Note: the PDK is modified. The flow below ran on ASAP7 with modified .lib files, in which the cells' delays, pin capacitances and power were randomly rescaled. The results are therefore not those of the original ASAP7. The other PDK files (.lef, .gds, wire RC) are unchanged.

[config.mk]
export PLATFORM = asap7
export DESIGN_NAME = bit_population_counter
export DESIGN_NICKNAME = d
export VERILOG_FILES = /design/src/rtl/bit_population_counter.sv
export SDC_FILE = /design/constraint.sdc
export NUM_CORES = 1
export LEC_CHECK = 0
export BUFFER_PORTS_ARGS = -buffer_cell BUFx2_ASAP7_75t_R
export CAP_MARGIN = 20
export CORE_UTILIZATION = 49
export CORNER = TC
export DETAILED_ROUTE_END_ITERATION = 8
export GPL_ROUTABILITY_DRIVEN = 0
export GPL_TIMING_DRIVEN = 0
export PLACE_DENSITY = 0.76
export SLEW_MARGIN = 20
export SYNTH_ARGS = -nofsm -noshare
export SYNTH_HDL_FRONTEND = slang
export SYNTH_SLANG_ARGS = --single-unit
export TC_NLDM_LIB_FILES = /design/modified/asap7sc7p5t_AO_RVT_TT_nldm_211120.lib /design/modified/asap7sc7p5t_INVBUF_RVT_TT_nldm_220122.lib /design/modified/asap7sc7p5t_OA_RVT_TT_nldm_211120.lib /design/modified/asap7sc7p5t_SIMPLE_RVT_TT_nldm_211120.lib /design/modified/asap7sc7p5t_SEQ_RVT_TT_nldm_220123.lib
[constraint.sdc]
# times in ps, capacitances in fF
create_clock -name clk_i -period 250 [get_ports clk_i]
set_clock_uncertainty 15 [all_clocks]
set_input_delay 12.5 -clock clk_i [delete_from_list [all_inputs] [get_ports clk_i]]
set_output_delay 12.5 -clock clk_i [all_outputs]
set_load 5 [all_outputs]
[src/rtl/bit_population_counter.sv]
// bit_population_counter: multi-cycle popcount, CHUNK_WIDTH bits per clock, drops words offered while busy
module bit_population_counter #(
  parameter int WIDTH       = 8,
  parameter int CHUNK_WIDTH = 2
) (
  input  logic                   clk_i,
  input  logic                   srst_i,
  input  logic [WIDTH-1:0]       data_i,
  input  logic                   data_val_i,
  output logic [$clog2(WIDTH):0] data_o,
  output logic                   data_val_o
);
  localparam int N  = (WIDTH + CHUNK_WIDTH - 1) / CHUNK_WIDTH;
  localparam int PW = N * CHUNK_WIDTH;
  localparam int OW = $clog2(WIDTH) + 1;
  localparam int CW = N > 1 ? $clog2(N) : 1;
  typedef enum logic {IDLE, COUNT} state_t;
  state_t          state;
  logic [PW-1:0]   shift_reg;
  logic [OW-1:0]   acc;
  logic [OW-1:0]   chunk_pop;
  logic [CW-1:0]   cnt;
  always_comb begin
    chunk_pop = '0;
    for (int i = 0; i < CHUNK_WIDTH; i++) chunk_pop = chunk_pop + OW'(shift_reg[i]);
  end
  always_ff @(posedge clk_i or posedge srst_i) begin
    if (srst_i) begin
      state      <= IDLE;
      shift_reg  <= '0;
      acc        <= '0;
      cnt        <= '0;
      data_o     <= '0;
      data_val_o <= 1'b0;
    end else begin
      data_val_o <= 1'b0;
      if (state == IDLE) begin
        if (data_val_i) begin
          shift_reg <= PW'(data_i);
          acc       <= '0;
          cnt       <= '0;
          state     <= COUNT;
        end
      end else begin
        acc       <= acc + chunk_pop;
        shift_reg <= shift_reg >> CHUNK_WIDTH;
        cnt       <= cnt + CW'(1);
        if (cnt == CW'(N - 1)) begin
          data_o     <= acc + chunk_pop;
          data_val_o <= 1'b1;
          state      <= IDLE;
        end
      end
    end
  end
endmodule

[asap7_excerpts/config.mk]
# Some lines of asap7/config.mk
# A value set with ?= is a default, which the design's own settings replace.
export DONT_USE_CELLS          = *x1p*_ASAP7* *xp*_ASAP7*
export DONT_USE_CELLS          += SDF* ICG*
export PLACE_DENSITY ?= 0.60
export MIN_ROUTING_LAYER       ?= M2
export MIN_CLK_ROUTING_LAYER   ?= M4
export MAX_ROUTING_LAYER       ?= M7
[asap7_excerpts/tech.lef]
# Some lines of asap7/lef/asap7_tech_1x_201209.lef
LAYER M2
  TYPE ROUTING ;
  DIRECTION HORIZONTAL ;
  WIDTH 0.018 ;
  PITCH 0.045 0.036 ;
END M2
LAYER M3
  TYPE ROUTING ;
  DIRECTION VERTICAL ;
  PITCH 0.036 ;
  WIDTH 0.018 ;
END M3
LAYER M4
  TYPE ROUTING ;
  DIRECTION HORIZONTAL ;
  PITCH 0.048 ;
  WIDTH 0.024 ;
END M4
LAYER M5
  TYPE ROUTING ;
  DIRECTION VERTICAL ;
  PITCH 0.048 ;
  WIDTH 0.024 ;
END M5
LAYER M6
  TYPE ROUTING ;
  DIRECTION HORIZONTAL ;
  PITCH 0.064 ;
  WIDTH 0.032 ;
END M6
LAYER M7
  TYPE ROUTING ;
  DIRECTION VERTICAL ;
  PITCH 0.064 ;
  WIDTH 0.032 ;
  TYPE ROUTING ;
  DIRECTION VERTICAL ;
END M7
# Some lines of asap7/lef/asap7sc7p5t_28_R_1x_220121a.lef
SITE asap7sc7p5t
  CLASS CORE ;
  SIZE 0.054 BY 0.270 ;
END asap7sc7p5t
[asap7_excerpts/setRC.tcl]
# Some lines of asap7/setRC.tcl
# kohm/um and fF/um, for estimates until the routed wires are extracted.
set_layer_rc -layer M2 -resistance 4.62311E-02 -capacitance 1.84542E-01
set_layer_rc -layer M3 -resistance 3.63251E-02 -capacitance 1.53955E-01
set_layer_rc -layer M4 -resistance 2.03083E-02 -capacitance 1.89434E-01
set_layer_rc -layer M5 -resistance 1.93005E-02 -capacitance 1.71593E-01
set_layer_rc -layer M6 -resistance 1.18619E-02 -capacitance 1.76146E-01
set_layer_rc -layer M7 -resistance 1.25311E-02 -capacitance 1.47030E-01
set_wire_rc -signal -resistance 3.23151E-02 -capacitance 1.73323E-01
set_wire_rc -clock -resistance 5.13971E-02 -capacitance 1.44549E-01
[asap7_excerpts/modified/cells.lib]
/* modified .lib: these are not the original PDK's values */
/* Excerpt of the modified library that the flow read. It holds, for a selection of cell families,
   the type with the most total area after synthesis (run 1). It also covers part of the worst setup
   path after synthesis (run 1). Some of that path's arcs have their delay table, with only the
   index points near the path's slews and loads. Where several tables fit an arc's edges, the
   slowest sets its delay; tables that set no delay on this path are left out. The other tables are
   samples, cut to their first index points. All files have the units and conditions of the first.
   Other cells, attributes and tables are omitted. */
/* /design/modified/asap7sc7p5t_AO_RVT_TT_nldm_211120.lib (modified) */
library (asap7sc7p5t_AO_RVT_TT_nldm_211120) {
  delay_model : table_lookup;
  capacitive_load_unit (1,ff);
  leakage_power_unit : "1pW";
  time_unit : "1ps";
  voltage_unit : "1V";
  input_threshold_pct_fall : 50;
  input_threshold_pct_rise : 50;
  nom_voltage : 0.7;
  output_threshold_pct_fall : 50;
  output_threshold_pct_rise : 50;
  slew_lower_threshold_pct_fall : 10;
  slew_lower_threshold_pct_rise : 10;
  slew_upper_threshold_pct_fall : 90;
  slew_upper_threshold_pct_rise : 90;
  lu_table_template (delay_template_7x7_x1) {
    variable_1 : input_net_transition;
    variable_2 : total_output_net_capacitance;
  }
  cell (AOI21x1_ASAP7_75t_R) {
    area : 0.11664;
    leakage_power () {
      value : 135.846;
    }
    pin (Y) {
      direction : output;
      function : "(!A1 * !B) + (!A2 * !B)";
      max_capacitance : 23.04;
      timing () {
        related_pin : "A1";
        timing_sense : negative_unate;
        timing_type : combinational;
        cell_rise (delay_template_7x7_x1) {
          index_1 ("5, 10, 20");
          index_2 ("0.36, 0.72");
          values ( \
            "7.23711, 8.59054", \
            "8.34178, 9.68238", \
            "9.99002, 11.6039" \
          );
        }
      }
    }
    pin (A1) {
      direction : input;
      capacitance : 1.00127;
      rise_capacitance : 0.988947;
      fall_capacitance : 1.00127;
    }
    pin (A2) {
      direction : input;
      capacitance : 0.86696;
      rise_capacitance : 0.86696;
      fall_capacitance : 0.866219;
    }
    pin (B) {
      direction : input;
      capacitance : 1.02093;
      rise_capacitance : 1.02093;
      fall_capacitance : 1.01916;
    }
  }
}
/* /design/modified/asap7sc7p5t_INVBUF_RVT_TT_nldm_220122.lib (modified) */
library (asap7sc7p5t_INVBUF_RVT_TT_nldm_211120) {
  lu_table_template (delay_template_7x7_x1) {
    variable_1 : input_net_transition;
    variable_2 : total_output_net_capacitance;
  }
  cell (BUFx2_ASAP7_75t_R) {
    area : 0.0729;
    leakage_power () {
      value : 88.6769;
    }
    pin (Y) {
      direction : output;
      function : "A";
      max_capacitance : 92.16;
      timing () {
        related_pin : "A";
        timing_sense : positive_unate;
        timing_type : combinational;
        cell_rise (delay_template_7x7_x1) {
          index_1 ("5, 10, 20");
          index_2 ("1.44, 2.88");
          values ( \
            "11.3118, 13.5265", \
            "12.4992, 14.6674", \
            "14.6571, 16.8399" \
          );
        }
      }
    }
    pin (A) {
      direction : input;
      capacitance : 0.662506;
      rise_capacitance : 0.662506;
      fall_capacitance : 0.662445;
    }
  }
  cell (INVx1_ASAP7_75t_R) {
    area : 0.04374;
    leakage_power () {
      value : 63.4369;
    }
    pin (Y) {
      direction : output;
      function : "!A";
      max_capacitance : 46.08;
      timing () {
        related_pin : "A";
        timing_sense : negative_unate;
        timing_type : combinational;
        cell_fall (delay_template_7x7_x1) {
          index_1 ("20, 40, 80");
          index_2 ("0.72, 1.44, 2.88");
          values ( \
            "12.4305, 16.4504, 22.6341", \
            "16.3209, 21.9218, 30.2373", \
            "21.3497, 29.173, 40.8318" \
          );
        }
      }
    }
    pin (A) {
      direction : input;
      capacitance : 0.588932;
      rise_capacitance : 0.588932;
      fall_capacitance : 0.588665;
    }
  }
}
/* /design/modified/asap7sc7p5t_OA_RVT_TT_nldm_211120.lib (modified) */
library (asap7sc7p5t_OA_RVT_TT_nldm_211120) {
  lu_table_template (delay_template_7x7_x1) {
    variable_1 : input_net_transition;
    variable_2 : total_output_net_capacitance;
  }
  power_lut_template (power_template_7x7_x1) {
    variable_1 : input_transition_time;
    variable_2 : total_output_net_capacitance;
  }
  cell (OA211x2_ASAP7_75t_R) {
    area : 0.11664;
    leakage_power () {
      value : 150.524;
    }
    pin (Y) {
      direction : output;
      function : "(A1 * B * C) + (A2 * B * C)";
      max_capacitance : 92.16;
      internal_power () {
        related_pin : "C";
        when : "(!A1 * A2 * B)";
        rise_power (power_template_7x7_x1) {
          index_1 ("5, 10");
          index_2 ("1.44, 2.88");
          values ( \
            "0.202521, 0.209173", \
            "0.200399, 0.207201" \
          );
        }
      }
    }
    pin (A1) {
      direction : input;
      capacitance : 0.58571;
      rise_capacitance : 0.579748;
      fall_capacitance : 0.58571;
    }
    pin (A2) {
      direction : input;
      capacitance : 0.62029;
      rise_capacitance : 0.619981;
      fall_capacitance : 0.62029;
    }
    pin (B) {
      direction : input;
      capacitance : 0.472574;
      rise_capacitance : 0.472574;
      fall_capacitance : 0.465059;
    }
    pin (C) {
      direction : input;
      capacitance : 0.485345;
      rise_capacitance : 0.485345;
      fall_capacitance : 0.475027;
    }
  }
  cell (OA21x2_ASAP7_75t_R) {
    area : 0.10206;
    pin (Y) {
      direction : output;
      function : "(A1 * B) + (A2 * B)";
      max_capacitance : 92.16;
      timing () {
        related_pin : "B";
        timing_sense : positive_unate;
        timing_type : combinational;
        when : "(A1 * !A2)";
        cell_rise (delay_template_7x7_x1) {
          index_1 ("5, 10, 20");
          index_2 ("1.44, 2.88");
          values ( \
            "20.4852, 23.9423", \
            "21.567, 25.0224", \
            "23.7185, 27.1683" \
          );
        }
      }
    }
    pin (A1) {
      direction : input;
      capacitance : 0.665621;
      rise_capacitance : 0.656574;
      fall_capacitance : 0.665621;
    }
    pin (A2) {
      direction : input;
      capacitance : 0.701869;
      rise_capacitance : 0.700709;
      fall_capacitance : 0.701869;
    }
    pin (B) {
      direction : input;
      capacitance : 0.687185;
      rise_capacitance : 0.687185;
      fall_capacitance : 0.678133;
    }
  }
}
/* /design/modified/asap7sc7p5t_SIMPLE_RVT_TT_nldm_211120.lib (modified) */
library (asap7sc7p5t_SIMPLE_RVT_TT_nldm_211120) {
  lu_table_template (delay_template_7x7_x1) {
    variable_1 : input_net_transition;
    variable_2 : total_output_net_capacitance;
  }
  power_lut_template (power_template_7x7_x1) {
    variable_1 : input_transition_time;
    variable_2 : total_output_net_capacitance;
  }
  cell (AND3x1_ASAP7_75t_R) {
    area : 0.08748;
    leakage_power () {
      value : 119.904;
    }
    pin (Y) {
      direction : output;
      function : "(A * B * C)";
      max_capacitance : 46.08;
      timing () {
        related_pin : "A";
        timing_sense : positive_unate;
        timing_type : combinational;
        cell_rise (delay_template_7x7_x1) {
          index_1 ("5, 10");
          index_2 ("0.72, 1.44, 2.88");
          values ( \
            "15.7703, 18.4936, 23.151", \
            "16.7033, 19.4607, 24.0646" \
          );
        }
      }
    }
    pin (A) {
      direction : input;
      capacitance : 0.666423;
      rise_capacitance : 0.665685;
      fall_capacitance : 0.666423;
    }
    pin (B) {
      direction : input;
      capacitance : 0.624907;
      rise_capacitance : 0.624907;
      fall_capacitance : 0.611444;
    }
    pin (C) {
      direction : input;
      capacitance : 0.624088;
      rise_capacitance : 0.624088;
      fall_capacitance : 0.609383;
    }
  }
  cell (FAx1_ASAP7_75t_R) {
    area : 0.20412;
    leakage_power () {
      value : 127.313;
    }
    pin (CON) {
      direction : output;
      function : "(!A * !B) + (!A * !CI) + (!B * !CI)";
      max_capacitance : 46.08;
      timing () {
        related_pin : "A";
        timing_sense : negative_unate;
        timing_type : combinational;
        when : "(B * !CI)";
        cell_rise (delay_template_7x7_x1) {
          index_1 ("20, 40");
          index_2 ("2.88, 5.76");
          values ( \
            "36.1312, 56.0415", \
            "40.9373, 60.8212" \
          );
        }
      }
    }
    pin (SN) {
      direction : output;
      function : "(A * B * !CI) + (A * !B * CI) + (!A * B * CI) + (!A * !B * !CI)";
      max_capacitance : 46.08;
    }
    pin (A) {
      direction : input;
      capacitance : 1.88177;
      rise_capacitance : 1.87799;
      fall_capacitance : 1.88177;
    }
    pin (B) {
      direction : input;
      capacitance : 2.05661;
      rise_capacitance : 2.05574;
      fall_capacitance : 2.05661;
    }
    pin (CI) {
      direction : input;
      capacitance : 1.53929;
      rise_capacitance : 1.53707;
      fall_capacitance : 1.53929;
    }
  }
  cell (NAND2x1_ASAP7_75t_R) {
    area : 0.08748;
    leakage_power () {
      value : 93.0602;
    }
    pin (Y) {
      direction : output;
      function : "(!A) + (!B)";
      max_capacitance : 46.08;
      timing () {
        related_pin : "A";
        timing_sense : negative_unate;
        timing_type : combinational;
        cell_rise (delay_template_7x7_x1) {
          index_1 ("5, 10");
          index_2 ("0.72, 1.44");
          values ( \
            "7.99037, 10.2728", \
            "9.31123, 11.6686" \
          );
        }
      }
      internal_power () {
        related_pin : "B";
        rise_power (power_template_7x7_x1) {
          index_1 ("5, 10");
          index_2 ("0.72, 1.44, 2.88");
          values ( \
            "0.182261, 0.189512, 0.195384", \
            "0.175091, 0.180771, 0.187342" \
          );
        }
      }
    }
    pin (A) {
      direction : input;
      capacitance : 0.871361;
      rise_capacitance : 0.871361;
      fall_capacitance : 0.839494;
    }
    pin (B) {
      direction : input;
      capacitance : 0.871491;
      rise_capacitance : 0.870182;
      fall_capacitance : 0.871491;
    }
  }
  cell (NOR2x1_ASAP7_75t_R) {
    area : 0.08748;
    leakage_power () {
      value : 85.3453;
    }
    pin (Y) {
      direction : output;
      function : "(!A * !B)";
      max_capacitance : 46.08;
      timing () {
        related_pin : "A";
        timing_sense : negative_unate;
        timing_type : combinational;
        cell_rise (delay_template_7x7_x1) {
          index_1 ("5, 10, 20");
          index_2 ("0.72, 1.44");
          values ( \
            "8.9263, 11.6247", \
            "10.3724, 13.0921", \
            "12.6685, 15.6948" \
          );
        }
      }
    }
    pin (A) {
      direction : input;
      capacitance : 1.00136;
      rise_capacitance : 0.963743;
      fall_capacitance : 1.00136;
    }
    pin (B) {
      direction : input;
      capacitance : 1.01718;
      rise_capacitance : 1.01718;
      fall_capacitance : 1.01471;
    }
  }
  cell (OR2x2_ASAP7_75t_R) {
    area : 0.08748;
    leakage_power () {
      value : 150.186;
    }
    pin (Y) {
      direction : output;
      function : "(A) + (B)";
      max_capacitance : 92.16;
      timing () {
        related_pin : "B";
        timing_sense : positive_unate;
        timing_type : combinational;
        cell_rise (delay_template_7x7_x1) {
          index_1 ("10, 20, 40");
          index_2 ("1.44, 2.88, 5.76");
          values ( \
            "14.2949, 16.8182, 21.2561", \
            "16.7406, 19.1975, 23.6229", \
            "20.81, 23.3194, 27.7902" \
          );
        }
      }
    }
    pin (A) {
      direction : input;
      capacitance : 0.53712;
      rise_capacitance : 0.525185;
      fall_capacitance : 0.53712;
    }
    pin (B) {
      direction : input;
      capacitance : 0.55201;
      rise_capacitance : 0.55201;
      fall_capacitance : 0.550733;
    }
  }
  cell (TIEHIx1_ASAP7_75t_R) {
    area : 0.04374;
    leakage_power () {
      value : 0.911906;
    }
    pin (H) {
      direction : output;
      function : "1";
    }
  }
  cell (XNOR2x1_ASAP7_75t_R) {
    area : 0.17496;
    leakage_power () {
      value : 176.584;
    }
    pin (Y) {
      direction : output;
      function : "(A * B) + (!A * !B)";
      max_capacitance : 46.08;
    }
    pin (A) {
      direction : input;
      capacitance : 1.45878;
      rise_capacitance : 1.42691;
      fall_capacitance : 1.45878;
    }
    pin (B) {
      direction : input;
      capacitance : 1.4557;
      rise_capacitance : 1.44522;
      fall_capacitance : 1.4557;
    }
  }
  cell (XOR2x1_ASAP7_75t_R) {
    area : 0.17496;
    pin (Y) {
      direction : output;
      function : "(A * !B) + (!A * B)";
      max_capacitance : 46.08;
      timing () {
        related_pin : "B";
        timing_sense : positive_unate;
        timing_type : combinational;
        when : "!A";
        cell_rise (delay_template_7x7_x1) {
          index_1 ("40, 80");
          index_2 ("0.72, 1.44");
          values ( \
            "32.3437, 35.9227", \
            "39.4325, 43.0908" \
          );
        }
      }
    }
    pin (A) {
      direction : input;
      capacitance : 1.45824;
      rise_capacitance : 1.45824;
      fall_capacitance : 1.44267;
    }
    pin (B) {
      direction : input;
      capacitance : 1.46168;
      rise_capacitance : 1.46168;
      fall_capacitance : 1.42157;
    }
  }
}
/* /design/modified/asap7sc7p5t_SEQ_RVT_TT_nldm_220123.lib (modified) */
library (asap7sc7p5t_SEQ_RVT_TT_nldm_220123) {
  lu_table_template (delay_template_7x7) {
    variable_1 : input_net_transition;
    variable_2 : total_output_net_capacitance;
  }
  power_lut_template (passive_power_template_7x1) {
    variable_1 : input_transition_time;
  }
  cell (DFFASRHQNx1_ASAP7_75t_R) {
    area : 0.37908;
    leakage_power () {
      value : 259.7;
    }
    pin (QN) {
      direction : output;
      function : "IQN";
      max_capacitance : 46.08;
      timing () {
        related_pin : "CLK";
        timing_sense : non_unate;
        timing_type : rising_edge;
        cell_rise (delay_template_7x7) {
          index_1 ("5, 10");
          index_2 ("1.44, 2.88");
          values ( \
            "56.4726, 65.0016", \
            "58.1956, 66.7304" \
          );
        }
      }
    }
    pin (CLK) {
      direction : input;
      capacitance : 0.513818;
      rise_capacitance : 0.513818;
      fall_capacitance : 0.511817;
      internal_power () {
        when : "(!D * !RESETN * !SETN * !QN)";
        rise_power (passive_power_template_7x1) {
          index_1 ("5, 10");
          values ( \
            "0.315077, 0.311647" \
          );
        }
      }
    }
    pin (D) {
      direction : input;
      capacitance : 0.623464;
      rise_capacitance : 0.623464;
      fall_capacitance : 0.620218;
    }
    pin (RESETN) {
      direction : input;
      capacitance : 0.821167;
      rise_capacitance : 0.821167;
      fall_capacitance : 0.81843;
    }
    pin (SETN) {
      direction : input;
      capacitance : 1.19819;
      rise_capacitance : 1.19574;
      fall_capacitance : 1.19819;
    }
    ff (IQN,IQNN) {
      clear : "!SETN";
      clocked_on : "CLK";
      next_state : "!D";
      preset : "!RESETN";
    }
  }
}
# results with the modified .lib
== After elaboration in Yosys (flattened, before gate mapping) ==
Index checks and enable logic that the tools add are counted.
Widths: inputs -> output; s select.

* Add/sub/neg operators: 3
* Reduce and logical (&&, ||, !) cells: 2
* Magnitude comparators: 0
* Divide/modulo/power cells: 0
* Bitwise logic cells: 0
* Multiplexer cells: 11
* $mul: 0
* Shift operators: 0
* Equality and inequality tests: 1

{| class="wikitable"
|+ Operators with widths
! cell !! count
|-
| $mux 8 || 2
|-
| $mux 4 || 2
|-
| $mux 1 || 5
|-
| $add 4x2->4 || 1
|-
| $mux 2 || 2
|-
| $add 1x1->2 || 1
|-
| $add 2x1->2 const B || 1
|-
| $eq 2x2->1 const B || 1
|-
| $reduce_and 2->1 || 1
|-
| $reduce_bool 2->1 || 1
|}

* Memories kept: 0
* Bits in latches: 0
* Register bits: 20
* Bits in read-only memories: 0
* Bits of input ports: 11
* RAM bits: 0
* Word-level logic and storage cells: 23

== Depth between registers and ports, before layout ==
Gate-level depths: netlist (run 1).

* Depth after elaboration: 3
* Depth in mapped cells: 5

== Worst setup path before layout (run 1) ==
No wires, ideal clock.

* Path type: register to register
* From: reg shift_reg[0]
* To: reg data_o[1]
* Arrival time: 190.0 ps
* Stages on the path, launching flop included: 6
* Period minus slack after synthesis: 224.0 ps
* Library setup time: 19.0 ps
* Required time: 216.0 ps
* Slack: 26.0 ps
* Cell sequence: DFFASRHQNx1 INVx1 FAx1 XOR2x1 OR2x2 OA21x2

* Longest elaborated chain between the ends: 2

{| class="wikitable"
|+ RTL lines
! item !! line !! source
|-
| start: declaration || 19 || <nowiki>logic [PW-1:0] shift_reg;</nowiki>
|-
| start signal: assignment || 39 || <nowiki>shift_reg <= PW'(data_i);</nowiki>
|-
| start signal: assignment || 46 || <nowiki>shift_reg <= shift_reg >> CHUNK_WIDTH;</nowiki>
|-
| $add 1x1->2 || 25 || <nowiki>for (int i = 0; i < CHUNK_WIDTH; i++) chunk_pop = chunk_pop + OW'(shift_reg[i]);</nowiki>
|-
| $add 4x2->4 || 49 || <nowiki>data_o <= acc + chunk_pop;</nowiki>
|-
| end signal: assignment || 49 ||
|-
| end: declaration || 10 || <nowiki>output logic [$clog2(WIDTH):0] data_o,</nowiki>
|}

Every way passes these cells.
A chain may end at the register's enable or synchronous reset.

== Worst setup path in the final report (run 1) ==
* From: reg shift_reg[1]
* To: reg data_o[3]

The elaborated chain is that of the path after synthesis.

== Cells and area after synthesis (run 1), for the excerpt's cell types ==
{| class="wikitable"
|+ Cells by type
! cell !! count !! area (µm²)
|-
| DFFASRHQNx1 || 20 || 7.582
|-
| OA211x2 || 7 || 0.816
|-
| NAND2x1 || 8 || 0.700
|-
| AOI21x1 || 5 || 0.583
|-
| INVx1 || 13 || 0.569
|-
| OA21x2 || 5 || 0.510
|-
| AND3x1 || 3 || 0.262
|-
| OR2x2 || 3 || 0.262
|-
| FAx1 || 1 || 0.204
|-
| NOR2x1 || 2 || 0.175
|-
| XNOR2x1 || 1 || 0.175
|-
| XOR2x1 || 1 || 0.175
|-
| BUFx2 || 2 || 0.146
|-
| TIEHIx1 || 1 || 0.044
|-
| types not in the excerpt (13) || 19 || 2.041
|-
| total || 91 || 14.245
|}

== Worst setup path after synthesis (run 1), arc by arc ==
No wires, ideal clock.

* Path type: register to register
* Clock arrival at the launching flip-flop: 0.0 ps

{| class="wikitable"
|+ Arc by arc
! cell !! pins !! edges !! input slew (ps) !! fanout !! load capacitance (fF) !! arc delay (ps) !! arrival at the output (ps)
|-
| DFFASRHQNx1 || CLK to QN || rise to rise || 0.0 || 2 || 1.46 || 54.9 || 54.9
|-
| INVx1 || A to Y || rise to fall || 26.5 || 1 || 1.88 || 20.3 || 75.2
|-
| FAx1 || A to CON || fall to rise || 23.0 || 3 || 3.18 || 38.9 || 114.1
|-
| XOR2x1 || B to Y || rise to rise || 65.3 || 2 || 1.25 || 39.5 || 153.6
|-
| OR2x2 || B to Y || rise to rise || 30.8 || 1 || 0.69 || 17.6 || 171.3
|-
| OA21x2 || B to Y || rise to rise || 6.2 || 1 || 0.62 || 18.8 || 190.0
|}

* Arrival time: 190.0 ps
* Required time: 216.0 ps
* Slack: 26.0 ps

# results with the modified .lib
==> impl_metrics.yaml, run 1 <==
timing:
  fin_ws_ps: 10.97
  rsz0062_at_grt: "no"
  worstMarginPinSlew_ps: 225.5
  hold_viol_final: 0
  finalSetupViolCount: 0
  slew_headroom_pct: 29.54
  fin_crit_sh_pct: 95.61
  fin_crit_ps: 239.0
  finalMaxSlewViolations: 0
  tns_ps: 0
  fmax_ghz: 4.184
synth:
  ys_warn_count: 1
  synth_compound_area_share_pct: 21.60
  yosys.area_share.xor_xnor_pct: 3.582
  ys_ff_latch: 20
  synthTopCellsByArea: "DFFASRHQNx1, OA211x2, NAND2x1"
  synth_top_area_cell: "DFFASRHQNx1"
  synth_top_cell_area_share_pct: 53.22
  synthesis.area_um2: 14.25
  synthCells: 91
  yosys.area_share.adder_pct: 1.433
  avgSynthCellArea_um2: 0.1565
  synth_comb_area_leader: "compound AO/OA/AOI/OAI gates"
  synthSimpleGateAreaFrac_pct: 12.38
  synth_seq_area_share_pct: 53.22
  synth.distinct_cells: 27
grt:
  grt_max_degree: 21
  grt_usage_pct: 5.912
  grt_pass1_wl_um: 404
  grt_overflow: 0
  grt_pass1_vias: 992
floorplan:
  die_y_um: 7.391
  rows: 19
  coreArea_um2: 27.43
  start_util_pct: 51.94
  io_pins: 16
  dieWidth_um: 7.391
  die_area_um2: 54.63
route:
  finalWirelength_um: 228
  ant_nets: 0
  wl_per_cell_um: 1.281
  viasPerCell: 5.242
  drcViolationCount: 0
  dr.pass1.iters: 3
  vias: 933
  first_iter_violations: 26
power:
  cellLeakagePower_nw: 10.07
  internal-power_w: 0.0003055
  pwr-share-clk_pct: 8.6
  p_switching_w: 0.0001792
  p_per_area_mw_per_mm2: 26380
  worst_ir_drop_vdd_mv: 11.85
  swShare_pct: 36.97
  pwr-share-seq_pct: 44.6
  combPwrFrac_pct: 46.8
critical_path:
  worst_setup_path_end_kind: "flip-flop"
  cp.arrival_ps: 238
  rr_worst_depth: 5
  start_kind: "flip-flop"
  worst_r2r_endpoint: "data_o[3]$_DFFE_PP0P_"
  worstReg2RegStart: "shift_reg[1]$_DFFE_PP0P_"
  crit_fanout: 3
  r2r_slack_ps: 11
  cp_slowest_stage_delay_ps: 63
  path_class: "reg2reg"
  crit_slowest_cell: "DFFASRHQNx1"
  crit_start: "shift_reg[1]$_DFFE_PP0P_"
  path_cells: "INVx1, FAx1, OR3x1, XNOR2x1, AO21x2"
  cp_data_required_time_ps: 249
  cp-endpoint: "data_o[3]$_DFFE_PP0P_"
layout:
  fillers: 141
  syn_to_final_growth_pct: 28.96
  diodes: 0
  finalNetCount: 154
  drive_gt1_share_pct: 40.71
  ff_latch_area_um2: 7.582
  final_common_cell: "BUFx2"
  largest_reg_flops: 8
  multi_input_area_um2: 5.555
  layout_common_cells: "BUFx2, DFFASRHQNx1, TIEHIx1, INVx1, NAND2x1"
clock_tree:
  cts-htree-levels: 1
  holdBufCountCts: 12
  clk_latency_ps: 30
  post_cts_resized: 0
  cts_sinks: 20
  root_buffer: "BUFx2"
  cts_tree: "built"
  cts_buffers: 3
  cts_setup_buffers: 0
  cts_max_path_buffers: 2
  cts.clk_slew.worst_paths_ps: 23
placement:
  port_buffers: 15
  dp_hpwl_um: 162.7
  pre_cts_ws_ps: 16.06
status:
  status: "completed"
job:
  drv_cap: 0
min_path:
  hold_class: "in2reg"
[worst min-delay path by stage]
stage,startpoint,to,slack [ps],cells after the start
after global routing,data_i[0],shift_reg[0]$_DFFE_PP0P_,2,4
after detailed placement,data_i[6],shift_reg[6]$_DFFE_PP0P_,26,2
after CTS,data_i[0],shift_reg[0]$_DFFE_PP0P_,3,4
after global placement,data_i[7],shift_reg[7]$_DFFE_PP0P_,26,2
after floorplan,data_i[6],shift_reg[6]$_DFFE_PP0P_,15,1
final,data_i[0],shift_reg[0]$_DFFE_PP0P_,3,4
[power by group through the flow]
stage | Combinational [W] | Sequential (W) | Clock [W]
global route | 0.000237 | 0.000218 | 0.0000452
detailed placement | 0.000224 | 0.000219 | 0
CTS | 0.000228 | 0.000216 | 0.0000423
finish | 0.000227 | 0.000216 | 0.0000417
global placement | 0.000220 | 0.000218 | 0
floorplan | 0.000196 | 0.000214 | 0
[worst max-delay path: cells and delay by family, from the launching register on]
kind                     cells  cell delay, ps
AND/OR/NAND/NOR              1              27
flip-flops                   1              63
buffers and inverters        1              22
adder cells (fa/ha/maj)      1              43
AO/OA/AOI/OAI                1              22
XOR/XNOR                     1              30
[cell families after synthesis]
kind of cell	count (synthesis)
AOI/OAI and AO/OA	27
and+or+nand+nor	20
DFF	20
buffers and inverters	19
xor gates and xnor gates	3
adders and majority gates	1
other	1
[cells in the mapped netlist, drive strengths merged]
| master | number |
|---|---|
| DFFASRHQN | 20 |
| INV | 15 |
| NAND2 | 8 |
| OA211 | 7 |
| AO21 | 5 |
| AOI21 | 5 |
| OA21 | 5 |
| BUF | 4 |
| AND3 | 3 |
| OAI21 | 3 |
| OR2 | 3 |
| OR3 | 3 |
| NOR2 | 2 |
| XNOR2 | 2 |
| AND2 | 1 |
| AO31 | 1 |
| AO32 | 1 |
| FA | 1 |
| TIEHI | 1 |
| XOR2 | 1 |
[per-layer routing]
layer | wire (um) | track usage [%] | up-vias
M1 | - | - | 369
M2 | 80 | 11.18 | 527
M3 | 120 | 13.08 | 32
M4 | 20 | 2.474 | 5
M5 | 6 | 2.039 | 0
M6 | 0 | 0 | 0
M7 | 0 | 0 | -
[layout make-up]
cell class | instances | share of cell area (%)
inverters | 15 | 3.889
repair buffers | 27 | 10.71
clock buffers | 3 | 1.190
flip-flops and latches | 20 | 41.27
well taps | 38 | 6.032
multi-input cells | 51 | 30.24
plain buffers | 4 | 1.905
tie cells | 20 | 4.762
[per-stage QoR]
stage                     util (%)  instance area, um2  hold slack (ps)  cells   power, W
after global routing         66.99               18.37            2.437    178  0.0005001
final                        66.99               18.37            2.918    178  0.0004846
after detailed placement     63.00               17.28            25.73    163  0.0004433
after global placement       63.00               17.28            25.61    163  0.0004387
after CTS                    66.99               18.37            2.523    178  0.0004861
after floorplan                  -               15.08            14.56    110  0.0004102
No activity file was read; power rests on OpenSTA's default activity.
==> run 2, diff against run 1 <==
Settings changed: MAX_ROUTING_LAYER set to M5.
# results with the modified .lib
==> run 2 against run 1 <==
Net effect:
- setup slack better by 0.44 ps
- die area is the same
- largest power group unchanged
- wire length fell by 0.88%
- worst hold slack gained 0.31 ps
- total power down 0.25%
- count of clock-buffer cells in the layout unchanged
- sequential cell count is the same
- critical path depth did not move
==> impl_metrics.yaml, run 2 (same netlist as run 1, synthesis figures left out) <==
timing:
  hold_viol_final: 0
  fin_crit_sh_pct: 95.43
  tns_ps: 0
  fmax_ghz: 4.191
  worst_hold_slack_ps: 3.232
  slew_headroom_pct: 30.03
  fin_crit_ps: 238.6
  worstMarginPinSlew_ps: 223.9
  finalSetupViolCount: 0
  finalMaxSlewViolations: 0
  rsz0062_at_grt: "no"
layout:
  largest_reg_flops: 8
  drive_gt1_share_pct: 40.71
  stdcell_count: 178
  final_common_cell: "BUFx2"
  layout_common_cells: "BUFx2, DFFASRHQNx1, TIEHIx1, INVx1, NAND2x1"
  diodes: 0
  post-route-util_pct: 66.99
  fin_area_um2: 18.37
  finalNetCount: 154
  syn_to_final_growth_pct: 28.96
critical_path:
  path_class: "reg2reg"
  cp.arrival_ps: 238
  cp_data_required_time_ps: 249
  start_kind: "flip-flop"
  worstReg2RegStart: "shift_reg[1]$_DFFE_PP0P_"
  crit_fanout: 3
  worst_setup_path_end_kind: "flip-flop"
  path_cells: "INVx1, FAx1, OR3x1, XNOR2x1, AO21x2"
  cp_slowest_stage_delay_ps: 62
  crit_slowest_cell: "DFFASRHQNx1"
  crit_start: "shift_reg[1]$_DFFE_PP0P_"
min_path:
  worstHoldStart: "data_i[0]"
  hold_class: "in2reg"
floorplan:
  rows: 19
  coreArea_um2: 27.43
  die_y_um: 7.391
  dieWidth_um: 7.391
  io_pins: 16
  die_area_um2: 54.63
  start_util_pct: 51.94
route:
  viasPerCell: 5.270
  wl_per_cell_um: 1.270
  ant_nets: 0
  dr.pass1.iters: 2
  first_iter_violations: 23
  drcViolationCount: 0
  dr_wl_m4_um: 23
  finalWirelength_um: 226
  vias: 938
  m2Wirelength_um: 76
  wl_m3_um: 118
clock_tree:
  root_buffer: "BUFx2"
  clk_latency_ps: 30
  cts_sinks: 20
  cts-htree-levels: 1
  cts_buffers: 3
  post_cts_resized: 0
  cts.clk_slew.worst_paths_ps: 23
  cts_tree: "built"
  cts_max_path_buffers: 2
grt:
  grt_overflow: 0
  grt_usage_pct: 7.704
  grt_max_degree: 21
  grt_pass1_vias: 989
  grt_pass1_wl_um: 404
placement:
  port_buffers: 15
  dp_hpwl_um: 162.7
  placed_area_um2: 17.28
  dp_cells: 163
job:
  drv_cap: 0
status:
  status: "completed"
power:
  worst_ir_drop_vdd_mv: 11.82
  p_per_area_mw_per_mm2: 26310
  cellLeakagePower_nw: 10.07
==> run 2: power by group <==
group	total, W	switching, W	internal, W	leakage (nW)
clock	0.0000413	0.0000291	0.0000122	0.133
sequential	0.000216	0.0000331	0.000183	3.08
combinational	0.000226	0.000116	0.000111	6.86
total	0.000483	0.000178	0.000305	10.1
==> run 2: timing repair <==
action / in CTS / in global routing
hold buffers: 12 / 0
hold endpoints to repair: 9 / 0
setup buffers: 0 / 0
==> run 2: final timing paths <==
path                                            end  cells after the start  slack [ps]
min reg2reg                shift_reg[1]$_DFFE_PP0P_                      1          40
max reg2reg                   data_o[3]$_DFFE_PP0P_                      5          11
min in group asynchronous           state$_DFF_PP0_                      2          14
max in group asynchronous  shift_reg[2]$_DFFE_PP0P_                      2         168
min                        shift_reg[0]$_DFFE_PP0P_                      4           3
max                           data_o[3]$_DFFE_PP0P_                      5          11
==> run 2: per-layer routing <==
| metal | part of all wire [%] | global-route usage, % |
|---|---|---|
| M2 | 34 | 11.48 |
| M3 | 52 | 13.20 |
| M4 | 10 | 2.155 |
| M5 | 3.1 | 1.876 |
| M6 | 0 | - |
| M7 | 0 | - |
==> run 2: cell type report <==
cell class / instances / area [um2]
Multi-Input combinational cell: 51 / 5.555
Sequential cell: 20 / 7.582
Buffer: 4 / 0.3499
Clock buffer: 3 / 0.2187
Inverter: 15 / 0.7144
Tie cell: 20 / 0.8748
Fill cell: 141 / 9.054
Tap cell: 38 / 1.108
Timing Repair Buffer: 27 / 1.968
==> run 2: per-stage QoR <==
stage | total power, W | worst slack, ps
after floorplan | 0.0004102 | 26.00
after global placement | 0.0004387 | 16.64
after detailed placement | 0.0004433 | 16.03
after CTS | 0.0004861 | 10.97
after global routing | 0.0005001 | 4.778
final | 0.0004834 | 11.42
==> run 2: critical path: cells and delay by family (launching register included) <==
kind,cells,cell delay [ps]
and+or+nand+nor,1,27
xor gates and xnor gates,1,30
DFF,1,62
AOI/OAI and AO/OA,1,22
buffers and inverters,1,22
adders and majority gates,1,44
